===== src/rtl/inst_loader_if.sv =====
// Byte-stream input and instruction-memory write bus of the boot loader.
interface inst_loader_if #(
  parameter int unsigned ADDR_W = 10
);
  logic [7:0]        in_data;
  logic              in_valid;
  logic              in_ready;
  logic              im_we;
  logic [ADDR_W-1:0] im_addr;
  logic [31:0]       im_wdata;

  // Loader side: consumes bytes, drives memory writes.
  modport master (
    input  in_data,
    input  in_valid,
    output in_ready,
    output im_we,
    output im_addr,
    output im_wdata
  );

  // Environment side: byte source and instruction memory.
  modport slave (
    output in_data,
    output in_valid,
    input  in_ready,
    input  im_we,
    input  im_addr,
    input  im_wdata
  );
endinterface


===== src/rtl/inst_loader.sv =====
// Boot-time instruction loader: 16-bit word-count header, then big-endian
// 32-bit words written to instruction memory from byte address 0. The core
// is held off until the load completes.
module inst_loader #(
  parameter int unsigned ADDR_W = 10,
  parameter int unsigned DEPTH  = 256
) (
  input  logic                clk_CPU,
  input  logic                rst_CPU,
  inst_loader_if.master       bus,
  input  logic                start,
  output logic                cpu_run,
  output logic                load_err,
  output logic [15:0]         words_loaded
);

  typedef enum logic [2:0] {
    S_LEN_HI,
    S_LEN_LO,
    S_BYTES,
    S_WRITE,
    S_DONE,
    S_ERROR
  } state_t;

  state_t            state_q, state_d;
  logic [15:0]       count_q, count_d;
  logic [31:0]       word_q, word_d;
  logic [1:0]        idx_q, idx_d;
  logic [ADDR_W-1:0] addr_q, addr_d;
  logic [15:0]       words_q, words_d;
  logic              in_ready_q, in_ready_d;
  logic              im_we_q, im_we_d;
  logic              cpu_run_q, cpu_run_d;
  logic              load_err_q, load_err_d;

  logic              xfer;
  logic [15:0]       hdr;
  logic [15:0]       words_inc;

  assign xfer      = bus.in_valid && in_ready_q;
  assign hdr       = {count_q[15:8], bus.in_data};
  assign words_inc = words_q + 16'd1;

  assign bus.in_ready = in_ready_q;
  assign bus.im_we    = im_we_q;
  assign bus.im_addr  = addr_q;
  assign bus.im_wdata = word_q;
  assign cpu_run      = cpu_run_q;
  assign load_err     = load_err_q;
  assign words_loaded = words_q;

  // Next-state logic; status outputs are decoded from the next state so
  // they become registered copies of the state.
  always_comb begin
    state_d = state_q;
    count_d = count_q;
    word_d  = word_q;
    idx_d   = idx_q;
    addr_d  = addr_q;
    words_d = words_q;

    case (state_q)
      S_LEN_HI: begin
        if (xfer) begin
          count_d = {bus.in_data, count_q[7:0]};
          state_d = S_LEN_LO;
        end
      end
      S_LEN_LO: begin
        if (xfer) begin
          count_d = hdr;
          idx_d   = 2'd0;
          addr_d  = '0;
          if (hdr == 16'd0) begin
            state_d = S_DONE;
          end else if ({16'd0, hdr} > DEPTH) begin
            state_d = S_ERROR;
          end else begin
            state_d = S_BYTES;
          end
        end
      end
      S_BYTES: begin
        if (xfer) begin
          word_d = {word_q[23:0], bus.in_data};
          idx_d  = idx_q + 2'd1;
          if (idx_q == 2'd3) begin
            state_d = S_WRITE;
          end
        end
      end
      S_WRITE: begin
        words_d = words_inc;
        addr_d  = addr_q + ADDR_W'(4);
        idx_d   = 2'd0;
        state_d = (words_inc == count_q) ? S_DONE : S_BYTES;
      end
      S_DONE: begin
        if (start) begin
          words_d = 16'd0;
          addr_d  = '0;
          state_d = S_LEN_HI;
        end
      end
      S_ERROR: begin
        if (start) begin
          state_d = S_LEN_HI;
        end
      end
      default: state_d = S_LEN_HI;
    endcase

    in_ready_d = (state_d == S_LEN_HI) || (state_d == S_LEN_LO) ||
                 (state_d == S_BYTES);
    im_we_d    = (state_d == S_WRITE);
    cpu_run_d  = (state_d == S_DONE);
    load_err_d = (state_d == S_ERROR);
  end

  // State and output registers; reset aborts any load in progress.
  always_ff @(posedge clk_CPU or posedge rst_CPU) begin
    if (rst_CPU) begin
      state_q    <= S_LEN_HI;
      count_q    <= 16'd0;
      word_q     <= 32'd0;
      idx_q      <= 2'd0;
      addr_q     <= '0;
      words_q    <= 16'd0;
      in_ready_q <= 1'b1;
      im_we_q    <= 1'b0;
      cpu_run_q  <= 1'b0;
      load_err_q <= 1'b0;
    end else begin
      state_q    <= state_d;
      count_q    <= count_d;
      word_q     <= word_d;
      idx_q      <= idx_d;
      addr_q     <= addr_d;
      words_q    <= words_d;
      in_ready_q <= in_ready_d;
      im_we_q    <= im_we_d;
      cpu_run_q  <= cpu_run_d;
      load_err_q <= load_err_d;
    end
  end

endmodule


===== src/flat_wrapper.sv =====
// flat-port wrapper written by rule: the top's interface ports become plain ports
module inst_loader_flat 
#(
  parameter int unsigned ADDR_W = 10,
  parameter int unsigned DEPTH  = 256
)
  (clk_CPU, rst_CPU, start, cpu_run, load_err, words_loaded, bus_in_data, bus_in_valid, bus_in_ready, bus_im_we, bus_im_addr, bus_im_wdata);
  inst_loader_if #(.ADDR_W(ADDR_W)) bus_i ();
  input  logic clk_CPU;
  input  logic rst_CPU;
  input  logic start;
  output logic cpu_run;
  output logic load_err;
  output logic [15:0] words_loaded;
  input wire logic [$bits(bus_i.in_data)-1:0] bus_in_data;
  input wire logic [$bits(bus_i.in_valid)-1:0] bus_in_valid;
  output wire logic [$bits(bus_i.in_ready)-1:0] bus_in_ready;
  output wire logic [$bits(bus_i.im_we)-1:0] bus_im_we;
  output wire logic [$bits(bus_i.im_addr)-1:0] bus_im_addr;
  output wire logic [$bits(bus_i.im_wdata)-1:0] bus_im_wdata;
  assign bus_i.in_data = bus_in_data;
  assign bus_i.in_valid = bus_in_valid;
  assign bus_in_ready = bus_i.in_ready;
  assign bus_im_we = bus_i.im_we;
  assign bus_im_addr = bus_i.im_addr;
  assign bus_im_wdata = bus_i.im_wdata;
  inst_loader #(.ADDR_W(ADDR_W), .DEPTH(DEPTH)) u_core (.clk_CPU(clk_CPU), .rst_CPU(rst_CPU), .bus(bus_i), .start(start), .cpu_run(cpu_run), .load_err(load_err), .words_loaded(words_loaded));
endmodule

===== config.mk =====
export PLATFORM = asap7
export DESIGN_NAME = inst_loader_flat
export DESIGN_NICKNAME = d
export VERILOG_FILES = /design/src/rtl/inst_loader_if.sv /design/src/rtl/inst_loader.sv /design/src/flat_wrapper.sv
export SDC_FILE = /design/constraint.sdc
export NUM_CORES = 1
export LEC_CHECK = 0
export ABC_CLOCK_PERIOD_IN_PS = 390
export BUFFER_PORTS_ARGS = -buffer_cell BUFx2_ASAP7_75t_R
export CORE_MARGIN = 1
export CORE_UTILIZATION = 47
export CORNER = BC
export DETAILED_ROUTE_END_ITERATION = 10
export PLACE_DENSITY = 0.77
export SETUP_SLACK_MARGIN = 50.0
export SYNTH_ARGS = -nofsm -noshare
export SYNTH_HDL_FRONTEND = slang
export SYNTH_SLANG_ARGS = --single-unit

===== constraint.sdc =====
# times in ps, capacitances in fF
create_clock -name clk_CPU -period 390 [get_ports clk_CPU]
set_input_delay 0 -clock clk_CPU [delete_from_list [all_inputs] [get_ports clk_CPU]]
set_output_delay 0 -clock clk_CPU [all_outputs]
set_load 2 [all_outputs]

After elaboration in Yosys (flattened, before gate mapping)
Index checks and enable logic that the tools add are counted.
Widths: inputs -> output; s select.
{ "op_classes": {"add_sub_neg": 3, "mul": 0, "div_mod_pow": 0, "order_cmp": 1, "eq_ne": 15, "shift": 0, "muxes": 20, "n_bitwise": 2, "n_reduce_logical": 16} }
{ "op_table": {"columns": ["op", "n"], "rows": [
  ["$pmux 16 s2", 2],
  ["$mux 16", 2],
  ["$pmux 10 s3", 1],
  ["$mux 3", 8],
  ["$mux 10", 2],
  ["$add 16x1->16 const B", 1],
  ["$eq 16x16->1", 1],
  ["$gt 16x9->1 const B", 1],
  ["$logic_not 16->1", 1],
  ["$pmux 3 s5", 1],
  ["$eq 3x2->1 const B", 4],
  ["$eq 3x3->1 const B", 4],
  ["$reduce_and 3->1", 4],
  ["$add 10x3->10 const B", 1],
  ["$mux 8", 1],
  ["$eq 3x1->1 const B", 2],
  ["$logic_not 3->1", 2],
  ["$pmux 2 s3", 1],
  ["$reduce_bool 3->1", 2],
  ["$mux 2", 2],
  ["$ne 2x1->1 const B", 2],
  ["$reduce_and 2->1", 2],
  ["$add 2x1->2 const B", 1],
  ["$eq 2x2->1 const B", 1],
  ["6 further kinds", 8]
]} }
{ "totals": {"regBits": 83, "latchBits": 0, "mem_bits_rw": 0, "romBits": 0, "in_bits": 12, "output_inout_bits": 62, "elab_cells": 68, "n_memories": 0} }

Logic depth before layout (Yosys ltp)
Gate-level depths: netlist of run 1.
{ "depth": {"ltp_word": 8, "depth_mapped": 9, "depth_no_buf": 7} }

Least setup slack after synthesis of run 1
OpenSTA, ideal clock, no wires.
{ "synth_timing": {"path_kind": "register to register", "start": "register u_core.words_q[6], in the netlist u_core.words_loaded[6]", "end": "register u_core.state_q[2]", "arrival_time_ps": 263.0, "setup_slack_ps": 111.9, "stages_incl_launch_ff": 10, "n_path_buf": 2, "cell_sequence": "DFFASRHQNx1 -> BUFx6f -> OR4x1 -> OR3x1 -> BUFx6f -> OR4x1 -> XNOR2x1 -> OR5x1 -> OR5x1 -> NAND2x1"} }
{ "synth_between": {"elab_chain_len": 4} }
{ "synth_rtl": {"columns": ["element", "line", "source"], "rows": [
  ["start: declaration", "inst_loader.sv:31", "logic [15:0] words_q, words_d;"],
  ["start signal: assignment", "inst_loader.sv:140", "words_q <= words_d;"],
  ["$add 16x1->16", "inst_loader.sv:43", "assign words_inc = words_q + 16'd1;"],
  ["$eq 16x16->1", "inst_loader.sv:97", "state_d = (words_inc == count_q) ? S_DONE : S_BYTES;"],
  ["$mux 3", "inst_loader.sv:97", null],
  ["$pmux 3 s5", "inst_loader.sv:63", "case (state_q)"],
  ["net u_core.state_d[2]", "inst_loader.sv:26", "state_t state_q, state_d;"],
  ["end signal: assignment", "inst_loader.sv:135", "state_q <= state_d;"],
  ["end: declaration", "inst_loader.sv:26", null]
]} }
The timed path passes the listed nets, and every way through them passes these cells.
A chain may end at the register's enable or synchronous reset.

Worst setup path in the final report of run 1
Same ends and word-level chain as after synthesis.

==> summary by stage, run 1 <==
Run status
The flow ran to the end, and the final reports show no timing, DRC or antenna violations.

Hold path
The end point of the worst hold path is u_core.bus.im_wdata[1]. The tightest min-delay check is of the primary input to register type. The cell count of the worst hold path is 5. The startpoint of the most critical hold path is bus_in_data[1].

Clocking
The post-CTS setup-driven buffer insertion count is 0. The clock input transition at the sequential cells of the worst setup and hold paths is 21 ps. Buffers inserted during clock tree synthesis total 9. The CTS tree is done. The cell at the root of the clock tree is BUFx4_ASAP7_75t_R.

At the later pin of the worst-skew pair, clock insertion delay measures approximately 50 ps. The number of clock sinks is 81. The maximum number of buffers from clock root to sink is 2.

The H-tree was split into 3 levels.

Floorplanning
The horizontal die dimension is 13.6 um. 74 I/O pins were placed. The die is about 14 um tall. The total area inside the core boundary comes to roughly 130 um^2. The floorplan has 42 rows. The die covers 186 um^2. The starting density of the core is 48.4%.

Global routing
Global routing consumed, over all layers together, a little under a tenth of the routing resources. The number of global-route vias before repair is approximately 4500. Global routing used 18.4% of the available M3 tracks. The total overflow left after global routing is 0. Global routing used 2.19% of the available M4 tracks.

The maximum number of pins on one net before global-route repair is 52. In this run the most used layer during global routing was M2. The first-pass GRT wire length is 2.13 mm. The M2 global-route usage is between 20% and 30%.

Timing
The final setup TNS is 0 ps. The worst hold slack is 5.24 ps. For the pin with the worst max-slew slack, the measured transition is 171 ps. The final hold violation count came to 0. The timing-limited maximum frequency is 3270 MHz. Setup repair after global routing left no endpoint under its margin. The worst path setup slack after routing is 84.4 ps. The worst path uses 78.4% of the clock period. The total count of max-transition violations in the final report is 0.

The worst pin sits at a relative slew slack of 46.5%. For the final database, setup skew stands at 3.98 ps. The time the final worst path needs with I/O delays and setup is between 300 and 400 ps. The count of endpoints failing setup in the final report is 0.

Synth
In the synthesized netlist the dominant register cell turns out to be DFFASRHQNx1_ASAP7_75t_R. The post-synthesis cell type with the largest combined area is DFFASRHQNx1_ASAP7_75t_R. Sorting the synthesized cells by area gives the leading types as DFFASRHQNx1_ASAP7_75t_R, AO21x1_ASAP7_75t_R, OA21x2_ASAP7_75t_R.

For this run, asynchronously set or reset flops after synthesis account for 100%. The area fraction of the dominant cell type after synthesis is ~48%. In this run the cell area of the synthesized design comes to ~64 um^2. The average cell area after synthesis is 0.138 um^2. The register bit count reported by yosys is 81. The synthesized instance count is approximately 460. The post-synthesis cell type count is 29. The total of warnings raised by yosys is 1. The sequential element share of the synthesized area is 48.1%. The most numerous cell in the Yosys netlist is INVx1_ASAP7_75t_R. Counting instances in the post-synthesis netlist gives the leading cell types as INVx1_ASAP7_75t_R, DFFASRHQNx1_ASAP7_75t_R, AO21x1_ASAP7_75t_R, OA21x2_ASAP7_75t_R, BUFx2_ASAP7_75t_R.

Setup path
The slowest stage cell on the critical path is DFFASRHQNx1_ASAP7_75t_R. The maximum net fanout on the critical path is 9. The minimum setup slack among reg-to-reg paths is 84 ps. For the worst flop-to-flop path, the logic depth is 7. On the worst path, the slowest cell contributes a delay of 63 ps. The endpoint identified for the worst register-to-register timing path is u_core.state_q[2]. The critical setup path kind is register to register. The endpoint type of the worst setup path is a register.

The worst path arrival time is 342 ps. In this run the critical register-to-register path is launched from u_core.words_loaded[6]. The critical path startpoint category is a register. Walking the worst path, the cells encountered are OR4x1, OR3x1, OR4x1, XNOR2x1, OR5x1, OR5x1, NAND2x1. The required time at the endpoint of the critical path is 427 ps.

Routing
The pre-antenna-repair detailed-routing pass consisted of 4 iterations. After detailed routing, the number of remaining DRC violations is 0. The total wirelength of the detailed-routed design is 1.33 mm. The per-cell routed wire length is approximately 1.8 um. Using the TritonRoute via totals, the vias-per-cell ratio works out to 6.74. The via count is 4919. The count of nets left with antenna violations once routing finished came out at 0. The iteration-0 DRC count of the detailed router is between 100 and 150.

Power and ir drop
The power share of the combinational group is a little under half. In this run the power spent charging and discharging nets is roughly 0.00052 W. In this run switching power makes up between 30% and 40% of total power. The cell area power density is between 15000 and 20000 nW/um^2.

Internal power comes to 0.000858 W. The leakage dissipation is approximately 38 nW. The sequential share of power is a little under two fifths. The power share of the clock group is 14.8%. The maximum vdd ir drop is 0.00426 V.

Layout
The net total in the final layout is 653. The diode insertion count for antenna repair is 0. In the final layout, the share of cells above drive strength 1 is approximately 34%. The number of non-filler instances in the completed layout is 730. The area added between synthesis and finish is 22.6%.

Place
In this run, placement finished with an instance count of 676. The final weighted congestion in routability-driven placement is 0.567. The detailed-placement wirelength estimate is 918 um.

The count of buffers added on input and output ports is 71. OpenSTA, run right after detailed placement, puts the worst setup slack at 89.7 ps.

Job
The max-cap violation count is 0.
final cells by class:
type | count | area, um^2
clock buffers | 10 | 1.09
clock inverters | 6 | 1.01
fillers | 684 | 53.5
inverters | 83 | 3.65
multi-input cells | 269 | 27.3
flip-flops and latches | 81 | 30.7
well taps | 84 | 2.45
tie cells | 83 | 3.63
repair buffers | 114 | 8.38
worst max path at each step:
stage,depth (start not counted),slack [ps],startpoint,to
6_report,7,84,u_core.words_loaded[6],u_core.state_q[2]
5_1_grt,7,79,u_core.words_loaded[6],u_core.state_q[2]
4_1_cts,7,86,u_core.words_loaded[6],u_core.state_q[2]
3_5_place_dp,7,90,u_core.words_loaded[6],u_core.state_q[2]
3_3_place_gp,7,93,u_core.words_loaded[6],u_core.state_q[2]
2_1_floorplan,9,112,u_core.words_loaded[6],u_core.state_q[2]
logic make-up after synthesis:
family / count (synthesis) / synth area share (%)
simple gates: 105 / 15.2
other cells: 2 / 0.137
xor+xnor: 21 / 5.35
buf+inv: 109 / 8.94
compound gates: 143 / 22.3
flops: 81 / 48.1
metrics by stage:
step / cell area [um^2] / total power (W) / utilization [%]
detailed placement: 73.3 / 0.00116 / 55.7
CTS: 78.2 / 0.00138 / 59.4
finish: 78.2 / 0.00138 / 59.4
floorplan: 67.3 / 0.00103 / -
global route: 78.2 / 0.00142 / 59.4
global placement: 73.3 / 0.00115 / 55.7
routing by layer:
layer	up-vias	wire length, um
M6	0	0
M3	338	669
M7	-	0
M1	1811	-
M5	0	62
M4	70	135
M2	2700	466
repair_timing:
action,CTS,global route
gates resized for setup,0,0
hold endpoints to repair,78,0
hold buffers,38,0
sequential cells by signal, indices dropped and copies added (netlist names):
signal and flops:
u_core.load_err 1, u_core.bus.im_wdata 32, u_core.cpu_run 1, u_core.bus.in_ready 1
u_core.count_q 16, u_core.state_q 3, u_core.bus.im_addr 8, u_core.idx_q 2
u_core.words_loaded 16, u_core.bus.im_we 1
cells in the final DEF, fill, tap and decap left out, drive strengths merged, types with 11 or more instances in the layout:
| master | count |
|---|---|
| OR4 | 14 |
| OAI21 | 11 |
| AND3 | 22 |
| DFFASRHQN | 81 |
| AO21 | 65 |
| BUF | 124 |
| XNOR2 | 13 |
| NOR2 | 14 |
| OA21 | 48 |
| NAND2 | 11 |
| TIEHI | 81 |
| OR3 | 16 |
| INV | 87 |
critical path: cells and delay by family, from the launching register on:
kind | cells | cell delay [ps]
and+or+nand+nor | 6 | 209
xor gates and xnor gates | 1 | 18
DFF | 1 | 63
power by group through the flow:
stage	registers (W)	logic [W]	clock network [W]
3_3_place_gp	0.000527	0.000623	0
3_5_place_dp	0.000529	0.000630	0
5_1_grt	0.000526	0.000683	0.000215
4_1_cts	0.000520	0.000654	0.000206
2_1_floorplan	0.000510	0.000522	0
6_report	0.000520	0.000654	0.000203
No activity file was read; power rests on OpenSTA's default activity.
==> run 2: changes to the inputs <==
--- a/config.mk
+++ b/config.mk
@@ -5,7 +5,7 @@
 export SDC_FILE = /design/constraint.sdc
 export NUM_CORES = 1
 export LEC_CHECK = 0
-export ABC_CLOCK_PERIOD_IN_PS = 390
+export ABC_CLOCK_PERIOD_IN_PS = 317
 export BUFFER_PORTS_ARGS = -buffer_cell BUFx2_ASAP7_75t_R
 export CORE_MARGIN = 1
 export CORE_UTILIZATION = 47
==> constraint.sdc (replaced) <==
# times in ps, capacitances in fF
create_clock -name clk_CPU -period 317 [get_ports clk_CPU]
set_input_delay 0 -clock clk_CPU [delete_from_list [all_inputs] [get_ports clk_CPU]]
set_output_delay 0 -clock clk_CPU [all_outputs]
set_load 2 [all_outputs]
==> run 2 against run 1 <==
- sequential share of layout area is 0.88 points lower
- via count grew 1.2%
- fmax is 14% higher
- power is 25% higher
- sequential power rose by 22%
- clock-buffer cell count is 1 higher
==> summary by stage, run 2 (same netlist as run 1, synthesis figures left out) <==
Timing
The final hold violation count is 0 (unchanged). The timing-limited maximum frequency is 3720 MHz (was 3270 MHz). The clock tree skew after final layout is 3.01 ps (was 3.98 ps). The tightest slew margin relative to the limit is 68.2% (was 46.5%).

RSZ-0062 raised after global routing: true (was false). The worst hold slack was 5.05 ps (was 5.24 ps). The total count of max-transition violations in the final report was 0 (unchanged). The time the final worst path needs with I/O delays and setup was 269 ps (was 306 ps). The actual transition at the worst max-transition pin is 102 ps (was 171 ps). The count of endpoints failing setup in the final report is 0 (unchanged). The post-route fraction of the period consumed by the critical path was 84.8% (was 78.4%). The worst path setup slack after routing is 48.0 ps (was 84.4 ps). The final setup TNS is 0 ps (unchanged).

Setup path
The kind of cell with the highest combined delay on the critical path is simple AND/OR/NAND/NOR gates (unchanged). Cells along the critical path: OR5x1, BUFx3, XNOR2x2, XOR2x2, OR4x1, OR5x1, OR5x1, NAND2x1 (was OR4x1, OR3x1, OR4x1, XNOR2x1, OR5x1, OR5x1, NAND2x1). The endpoint type of the worst setup path is a register (unchanged). The critical path startpoint category is a register (unchanged). The critical setup path kind is register to register (unchanged). The critical path buffer and inverter count came to 1 (was 0). The required time at the endpoint of the critical path is 352 ps (was 427 ps). The worst path arrival time was 304 ps (was 342 ps). The maximum net fanout on the critical path is 3 (was 9). The slowest stage cell on the critical path is DFFASRHQNx1_ASAP7_75t_R (unchanged). The largest stage delay on the critical path is 48 ps (was 63 ps).

The library cell appearing most often on the critical path is OR5x1_ASAP7_75t_R.

Routing
The routed length on M4 is 159 um (was 135 um). The per-cell routed wire length was 1.84 um (was 1.82 um). The number of remaining DRC errors is 0 (unchanged). The total wirelength of the detailed-routed design came to 1.38 mm (was 1.33 mm). The M2 wire length was 471 um (was 466 um).

The via density per instance is 6.62 (was 6.74). The via count is 4979 (was 4919). The iteration-0 DRC count of the detailed router is 112 (was 106). The wire length on M3 is 699 um (was 669 um).

The total iterations of the first detailed-routing run is 3 (was 4). The number of nets with antenna violations after detailed routing came to 0 (unchanged).

Layout
The area added between synthesis and finish is 25.4% (was 22.6%). The net total in the final layout was 675 (was 653). The most common library cell in the layout ignoring fill and taps is BUFx2_ASAP7_75t_R (unchanged). Most used cells in the layout excluding fill and tap cells: BUFx2_ASAP7_75t_R, INVx1_ASAP7_75t_R, DFFASRHQNx1_ASAP7_75t_R, TIEHIx1_ASAP7_75t_R, AO21x1_ASAP7_75t_R (unchanged). The diode insertion count for antenna repair came to 0 (unchanged). The number of flip-flops under the largest register name is 32 (unchanged). The fraction of final layout cells with drive strength greater than 1 is 36.4% (was 33.6%).

Power and ir drop
The power after layout came to 0.00172 W (was 0.00138 W). The leakage dissipation is 40.9 nW (was 38.1 nW). The maximum vdd ir drop is 0.00507 V (was 0.00426 V). The cell area power density is 21500 nW/um^2 (was 17600 nW/um^2).

Floorplanning
The die outline area is 186 um^2 (unchanged). The die outline height is 13.6 um (unchanged). The number of rows created at floorplan is 42 (unchanged).

The total core area is 132 um^2 (unchanged). The starting density of the core was 48.4% (unchanged). The horizontal die dimension is 13.6 um (unchanged). The number of top-level pins is 74 (unchanged).

Clocking
The maximum number of buffers from clock root to sink is 2 (unchanged). The clock latency of the later-clocked register in the worst-skew pair is 49 ps (was 50 ps). The number of clock sinks came to 81 (unchanged). The number of buffers created by CTS is 9 (unchanged). The clock input transition at the sequential cells of the worst setup and hold paths is 21 ps (about the same).

The H-tree level count came to 3 (unchanged). The cell at the root of the clock tree is BUFx4_ASAP7_75t_R (unchanged). The CTS tree is done (unchanged).

Global routing
The maximum number of pins on one net before global-route repair came to 37 (was 52). The all-layer global routing usage is 9.28% (was 9.06%). The first-pass GRT wire length is 2.21 mm (was 2.13 mm).

The aggregate global routing overflow is 0 (unchanged). The number of global-route vias before repair is 4630 (was 4478).

Run status
Result of the run: finished, final reports clean (unchanged).

Hold path
The worst hold path class is primary input to register (unchanged).

Place
The detailed-placement wirelength estimate is 941 um (was 918 um). The final weighted congestion in routability-driven placement is 0.548 (was 0.567). The number of buffers inserted by port buffering is 71 (unchanged). The pre-CTS setup slack came to 31.1 ps (was 89.7 ps).

Job
The max-cap violation count came to 0 (unchanged).
[run 2: cell types whose count changed in the layout (fill, tap and decap cells not counted), sizes merged]
cell and delta:
BUF +23, CKINVDC -1
[run 2: worst register-to-register path, stage by stage (launching register included)]
cell and delay [ps]:
DFFASRHQNx1_ASAP7_75t_R 48, OR5x1_ASAP7_75t_R 39, BUFx3_ASAP7_75t_R 18, XNOR2x2_ASAP7_75t_R 22, XOR2x2_ASAP7_75t_R 20, OR4x1_ASAP7_75t_R 23
OR5x1_ASAP7_75t_R 33, OR5x1_ASAP7_75t_R 41, NAND2x1_ASAP7_75t_R 12
[run 2: final cells by class]
type / count / area [um^2]
fillers: 637 / 51.7
clock inverters: 5 / 0.744
tie cells: 83 / 3.63
repair buffers: 136 / 10.2
flip-flops and latches: 81 / 30.7
well taps: 84 / 2.45
clock buffers: 11 / 1.22
multi-input cells: 269 / 27.3
inverters: 83 / 3.65
[run 2: final timing paths]
check                                        from                       to  slack [ps]  depth (start not counted)
setup / recovery           u_core.words_loaded[0]        u_core.state_q[2]          48                          8
hold / removal                     bus_in_data[4]   u_core.bus.im_wdata[4]           5                          5
setup reg to reg           u_core.words_loaded[0]        u_core.state_q[2]          48                          8
hold reg to reg             u_core.bus.im_addr[9]    u_core.bus.im_addr[9]          38                          1
max in group asynchronous                 rst_CPU  u_core.bus.im_wdata[11]         248                          8
min in group asynchronous                 rst_CPU      u_core.bus.in_ready          10                          7
[run 2: per-stage QoR]
stage / instances / utilization [%] / area [um^2]
after CTS: 750 / 60.6 / 79.8
after global placement: 682 / 56.1 / 73.8
final: 752 / 60.8 / 80.0
after detailed placement: 682 / 56.1 / 73.8
after global routing: 752 / 60.8 / 80.0
after floorplan: 542 / - / 67.3
[run 2: report_power, final]
| part | internal (W) | switching, W |
|---|---|---|
| sequential | 0.000539 | 0.0000938 |
| combinational | 0.000434 | 0.000398 |
| clock | 0.000107 | 0.000151 |
| total | 0.00108 | 0.000642 |
[run 2: what timing repair did]
action / 4_1_cts / 5_1_grt
hold buffers: 42 / 0
gates resized for setup: 4 / 0
setup buffers: 10 / 2
pin swaps: 6 / 2
setup endpoints to repair: 4 / 3
hold endpoints to repair: 49 / 0
[run 2: metal layers]
| layer | track usage (%) | share of wire [%] | up-vias |
|---|---|---|---|
| M7 | 0 | 0 | - |
| M6 | 0 | 0 | 0 |
| M5 | 3.11 | 3.6 | 0 |
| M4 | 2.06 | 12 | 57 |
| M3 | 19.3 | 51 | 367 |
| M2 | 20.9 | 34 | 2701 |
| M1 | - | - | 1854 |
==> run 3: changes to the inputs <==
--- a/config.mk
+++ b/config.mk
@@ -5,7 +5,7 @@
 export SDC_FILE = /design/constraint.sdc
 export NUM_CORES = 1
 export LEC_CHECK = 0
-export ABC_CLOCK_PERIOD_IN_PS = 317
+export ABC_CLOCK_PERIOD_IN_PS = 260
 export BUFFER_PORTS_ARGS = -buffer_cell BUFx2_ASAP7_75t_R
 export CORE_MARGIN = 1
 export CORE_UTILIZATION = 47
==> constraint.sdc (replaced) <==
# times in ps, capacitances in fF
create_clock -name clk_CPU -period 260 [get_ports clk_CPU]
set_input_delay 0 -clock clk_CPU [delete_from_list [all_inputs] [get_ports clk_CPU]]
set_output_delay 0 -clock clk_CPU [all_outputs]
set_load 2 [all_outputs]
==> run 3 against run 2 <==
- the flow now finishes with violations (hold timing, setup timing)
- utilization up 0.56 points
- fmax decreased by 2.6%
- combinational power is 23% higher
- design area is 0.93% higher
- power up 21%
- clock-buffer cell count decreased by 1
- worst hold slack got worse by 5.3 ps
- flip-flop and latch count is the same
- register-to-register slack lost 64 ps
- non-clock buffer count rose by 11
- first-iteration DRC count rose by 33%
==> summary by stage, run 3 (same netlist as run 1, synthesis figures left out) <==
Clocking
The clock input transition at the sequential cells of the worst setup and hold paths is 19 ps (was 21 ps). The CTS tree is done (unchanged). The number of clock sinks is 81 (unchanged). The H-tree level count is 3 (unchanged). The cell at the root of the clock tree is BUFx4_ASAP7_75t_R (unchanged). The maximum number of buffers from clock root to sink was 2 (unchanged). The clock latency of the later-clocked register in the worst-skew pair is 49 ps (about the same). The number of buffers created by CTS is 9 (unchanged).

Global routing
The aggregate global routing overflow was 0 (unchanged). The number of global-route vias before repair came to 4477 (was 4630). The maximum number of pins on one net before global-route repair is 35 (was 37). The all-layer global routing usage was 9.20% (was 9.28%).

The first-pass GRT wire length is 2.18 mm (was 2.21 mm).

Routing
The M2 wire length came to 474 um (was 471 um). The wire length on M3 is 697 um (was 699 um). The via count is 4987 (was 4979). The total wirelength of the detailed-routed design was 1.36 mm (was 1.38 mm). The per-cell routed wire length is 1.79 um (was 1.84 um).

The total iterations of the first detailed-routing run is 4 (was 3). The iteration-0 DRC count of the detailed router was 149 (was 112). The routed length on M4 was 145 um (was 159 um). The top routing layer in use was M5 (unchanged). The number of nets with antenna violations after detailed routing is 0 (unchanged).

The number of remaining DRC errors is 0 (unchanged). The via density per instance is 6.54 (was 6.62).

Timing
The worst hold slack is -0.229 ps (was 5.05 ps). The tightest slew margin relative to the limit came to 77.8% (was 68.2%). The timing-limited maximum frequency is 3620 MHz (was 3720 MHz).

The count of endpoints failing setup in the final report is 4 (was 0). RSZ-0062 raised after global routing: true (unchanged). The final hold violation count is 1 (was 0).

The post-route fraction of the period consumed by the critical path is 106% (was 84.8%). The time the final worst path needs with I/O delays and setup is 276 ps (was 269 ps). The worst path setup slack after routing is -16.2 ps (was 48.0 ps). The total count of max-transition violations in the final report came to 0 (unchanged).

The final setup TNS came to -43.6 ps (was 0 ps). The actual transition at the worst max-transition pin is 71.0 ps (was 102 ps). The clock tree skew after final layout came to 3.60 ps (was 3.01 ps).

Setup path
The critical setup path kind was register to register (unchanged). The maximum net fanout on the critical path was 5 (was 3). The worst path arrival time is 310 ps (was 304 ps). The startpoint of the worst setup timing path is u_core.words_loaded[4] (was u_core.words_loaded[0]).

The startpoint of the worst register-to-register path is u_core.words_loaded[4] (was u_core.words_loaded[0]). The endpoint type of the worst setup path was a register (unchanged). The critical path startpoint category is a register (unchanged).

The required time at the endpoint of the critical path is 294 ps (was 352 ps).

Floorplanning
The total core area is 132 um^2 (unchanged). The starting density of the core is 48.4% (unchanged). The number of rows created at floorplan is 42 (unchanged). The number of top-level pins came to 74 (unchanged). The die outline height is 13.6 um (unchanged). The horizontal die dimension came to 13.6 um (unchanged).

The die outline area is 186 um^2 (unchanged).

Layout
Most used cells in the layout excluding fill and tap cells: BUFx2_ASAP7_75t_R, DFFASRHQNx1_ASAP7_75t_R, TIEHIx1_ASAP7_75t_R (was BUFx2_ASAP7_75t_R, INVx1_ASAP7_75t_R, DFFASRHQNx1_ASAP7_75t_R, TIEHIx1_ASAP7_75t_R, AO21x1_ASAP7_75t_R). The net total in the final layout is 686 (was 675). The most common library cell in the layout ignoring fill and taps is BUFx2_ASAP7_75t_R (unchanged). The diode insertion count for antenna repair is 0 (unchanged). The number of non-filler instances in the completed layout is 762 (was 752). The final standard cell utilization of the core is 61.3% (was 60.8%). The fraction of final layout cells with drive strength greater than 1 came to 37.2% (was 36.4%). The area added between synthesis and finish came to 26.6% (was 25.4%). The number of flip-flops under the largest register name is 32 (unchanged).

Power and ir drop
The leakage dissipation is 42.9 nW (was 40.9 nW). The cell area power density was 25800 nW/um^2 (was 21500 nW/um^2). The maximum vdd ir drop is 0.00568 V (was 0.00507 V).

Place
The number of buffers inserted by port buffering is 71 (unchanged). The total placed cells including tap cells is 701 (was 682). The detailed-placement wirelength estimate is 958 um (was 941 um). The final weighted congestion in routability-driven placement is 0.553 (was 0.548).

Run status
Result of the run: finished, violations left (was finished, final reports clean). The final reports fail on hold timing, setup timing.

Hold path
The worst hold path class is primary input to asynchronous set/reset pin (was primary input to register).

Job
The max-cap violation count is 0 (unchanged).
==> run 3: changes by cell type in the layout (fill, tap and decap cells not counted), moves of 2 or more <==
cell / before / now
OR4x2_ASAP7_75t_R: 2 / 0
INVx1_ASAP7_75t_R: 82 / 80
BUFx3_ASAP7_75t_R: 23 / 35
OR4x1_ASAP7_75t_R: 12 / 14
BUFx6f_ASAP7_75t_R: 0 / 2
INVx3_ASAP7_75t_R: 0 / 2
INVx2_ASAP7_75t_R: 1 / 3
BUFx2_ASAP7_75t_R: 114 / 110
==> run 3: repair_timing <==
item                       in CTS  in global routing
gates resized for setup         2                  2
setup buffers                   1                  6
hold endpoints to repair       46                  0
setup endpoints to repair      15                 14
hold buffers                   39                  0
pin swaps                       1                  2
==> run 3: cell type report <==
| cell class | count | area (um^2) |
|---|---|---|
| clock buffers | 10 | 1.15 |
| clock inverters | 5 | 0.452 |
| fillers | 666 | 50.9 |
| inverters | 83 | 3.67 |
| multi-input cells | 269 | 27.3 |
| flip-flops and latches | 81 | 30.7 |
| well taps | 84 | 2.45 |
| tie cells | 83 | 3.63 |
| repair buffers | 147 | 11.4 |
==> run 3: per-stage QoR <==
| stage | power [W] | cell area [um^2] | setup slack, ps |
|---|---|---|---|
| after floorplan | 0.00155 | 67.3 | -10.8 |
| after global placement | 0.00174 | 75.6 | -12.1 |
| after detailed placement | 0.00176 | 75.6 | -13.4 |
| after CTS | 0.00208 | 80.1 | -14.0 |
| after global routing | 0.00215 | 80.7 | -21.5 |
| final | 0.00208 | 80.7 | -16.2 |
==> run 3: worst paths after layout <==
path                                           to  slack, ps  depth (start not counted)
max in group asynchronous     u_core.bus.in_ready        229                          5
hold / removal             u_core.words_loaded[3]       -0.2                          5
hold reg to reg             u_core.bus.im_addr[9]         38                          1
setup reg to reg                u_core.state_q[2]        -16                          7
setup / recovery                u_core.state_q[2]        -16                          7
min in group clk_CPU       u_core.bus.im_wdata[4]          6                          5
==> run 3: report_power, final <==
group	internal, W	total [W]	switching, W
Combinational	0.000531	0.00102	0.000489
Sequential	0.000657	0.000764	0.000107
Clock	0.000122	0.000297	0.000175
Total	0.00131	0.00208	0.000771
==> run 3: per-layer routing <==
| metal | global-route usage (%) | vias up |
|---|---|---|
| M1 | - | 1876 |
| M2 | 21.0 | 2694 |
| M3 | 18.8 | 358 |
| M4 | 2.36 | 59 |
| M5 | 2.86 | 0 |
| M6 | 0 | 0 |
| M7 | 0 | - |
==> run 3: worst max-delay path: stages (launching register included) <==
cell                     delay [ps]
DFFASRHQNx1_ASAP7_75t_R          54
OR5x1_ASAP7_75t_R                41
OR3x1_ASAP7_75t_R                29
XNOR2x1_ASAP7_75t_R              16
OR5x1_ASAP7_75t_R                32
OR5x1_ASAP7_75t_R                35
OR5x1_ASAP7_75t_R                40
NAND2x1_ASAP7_75t_R              11
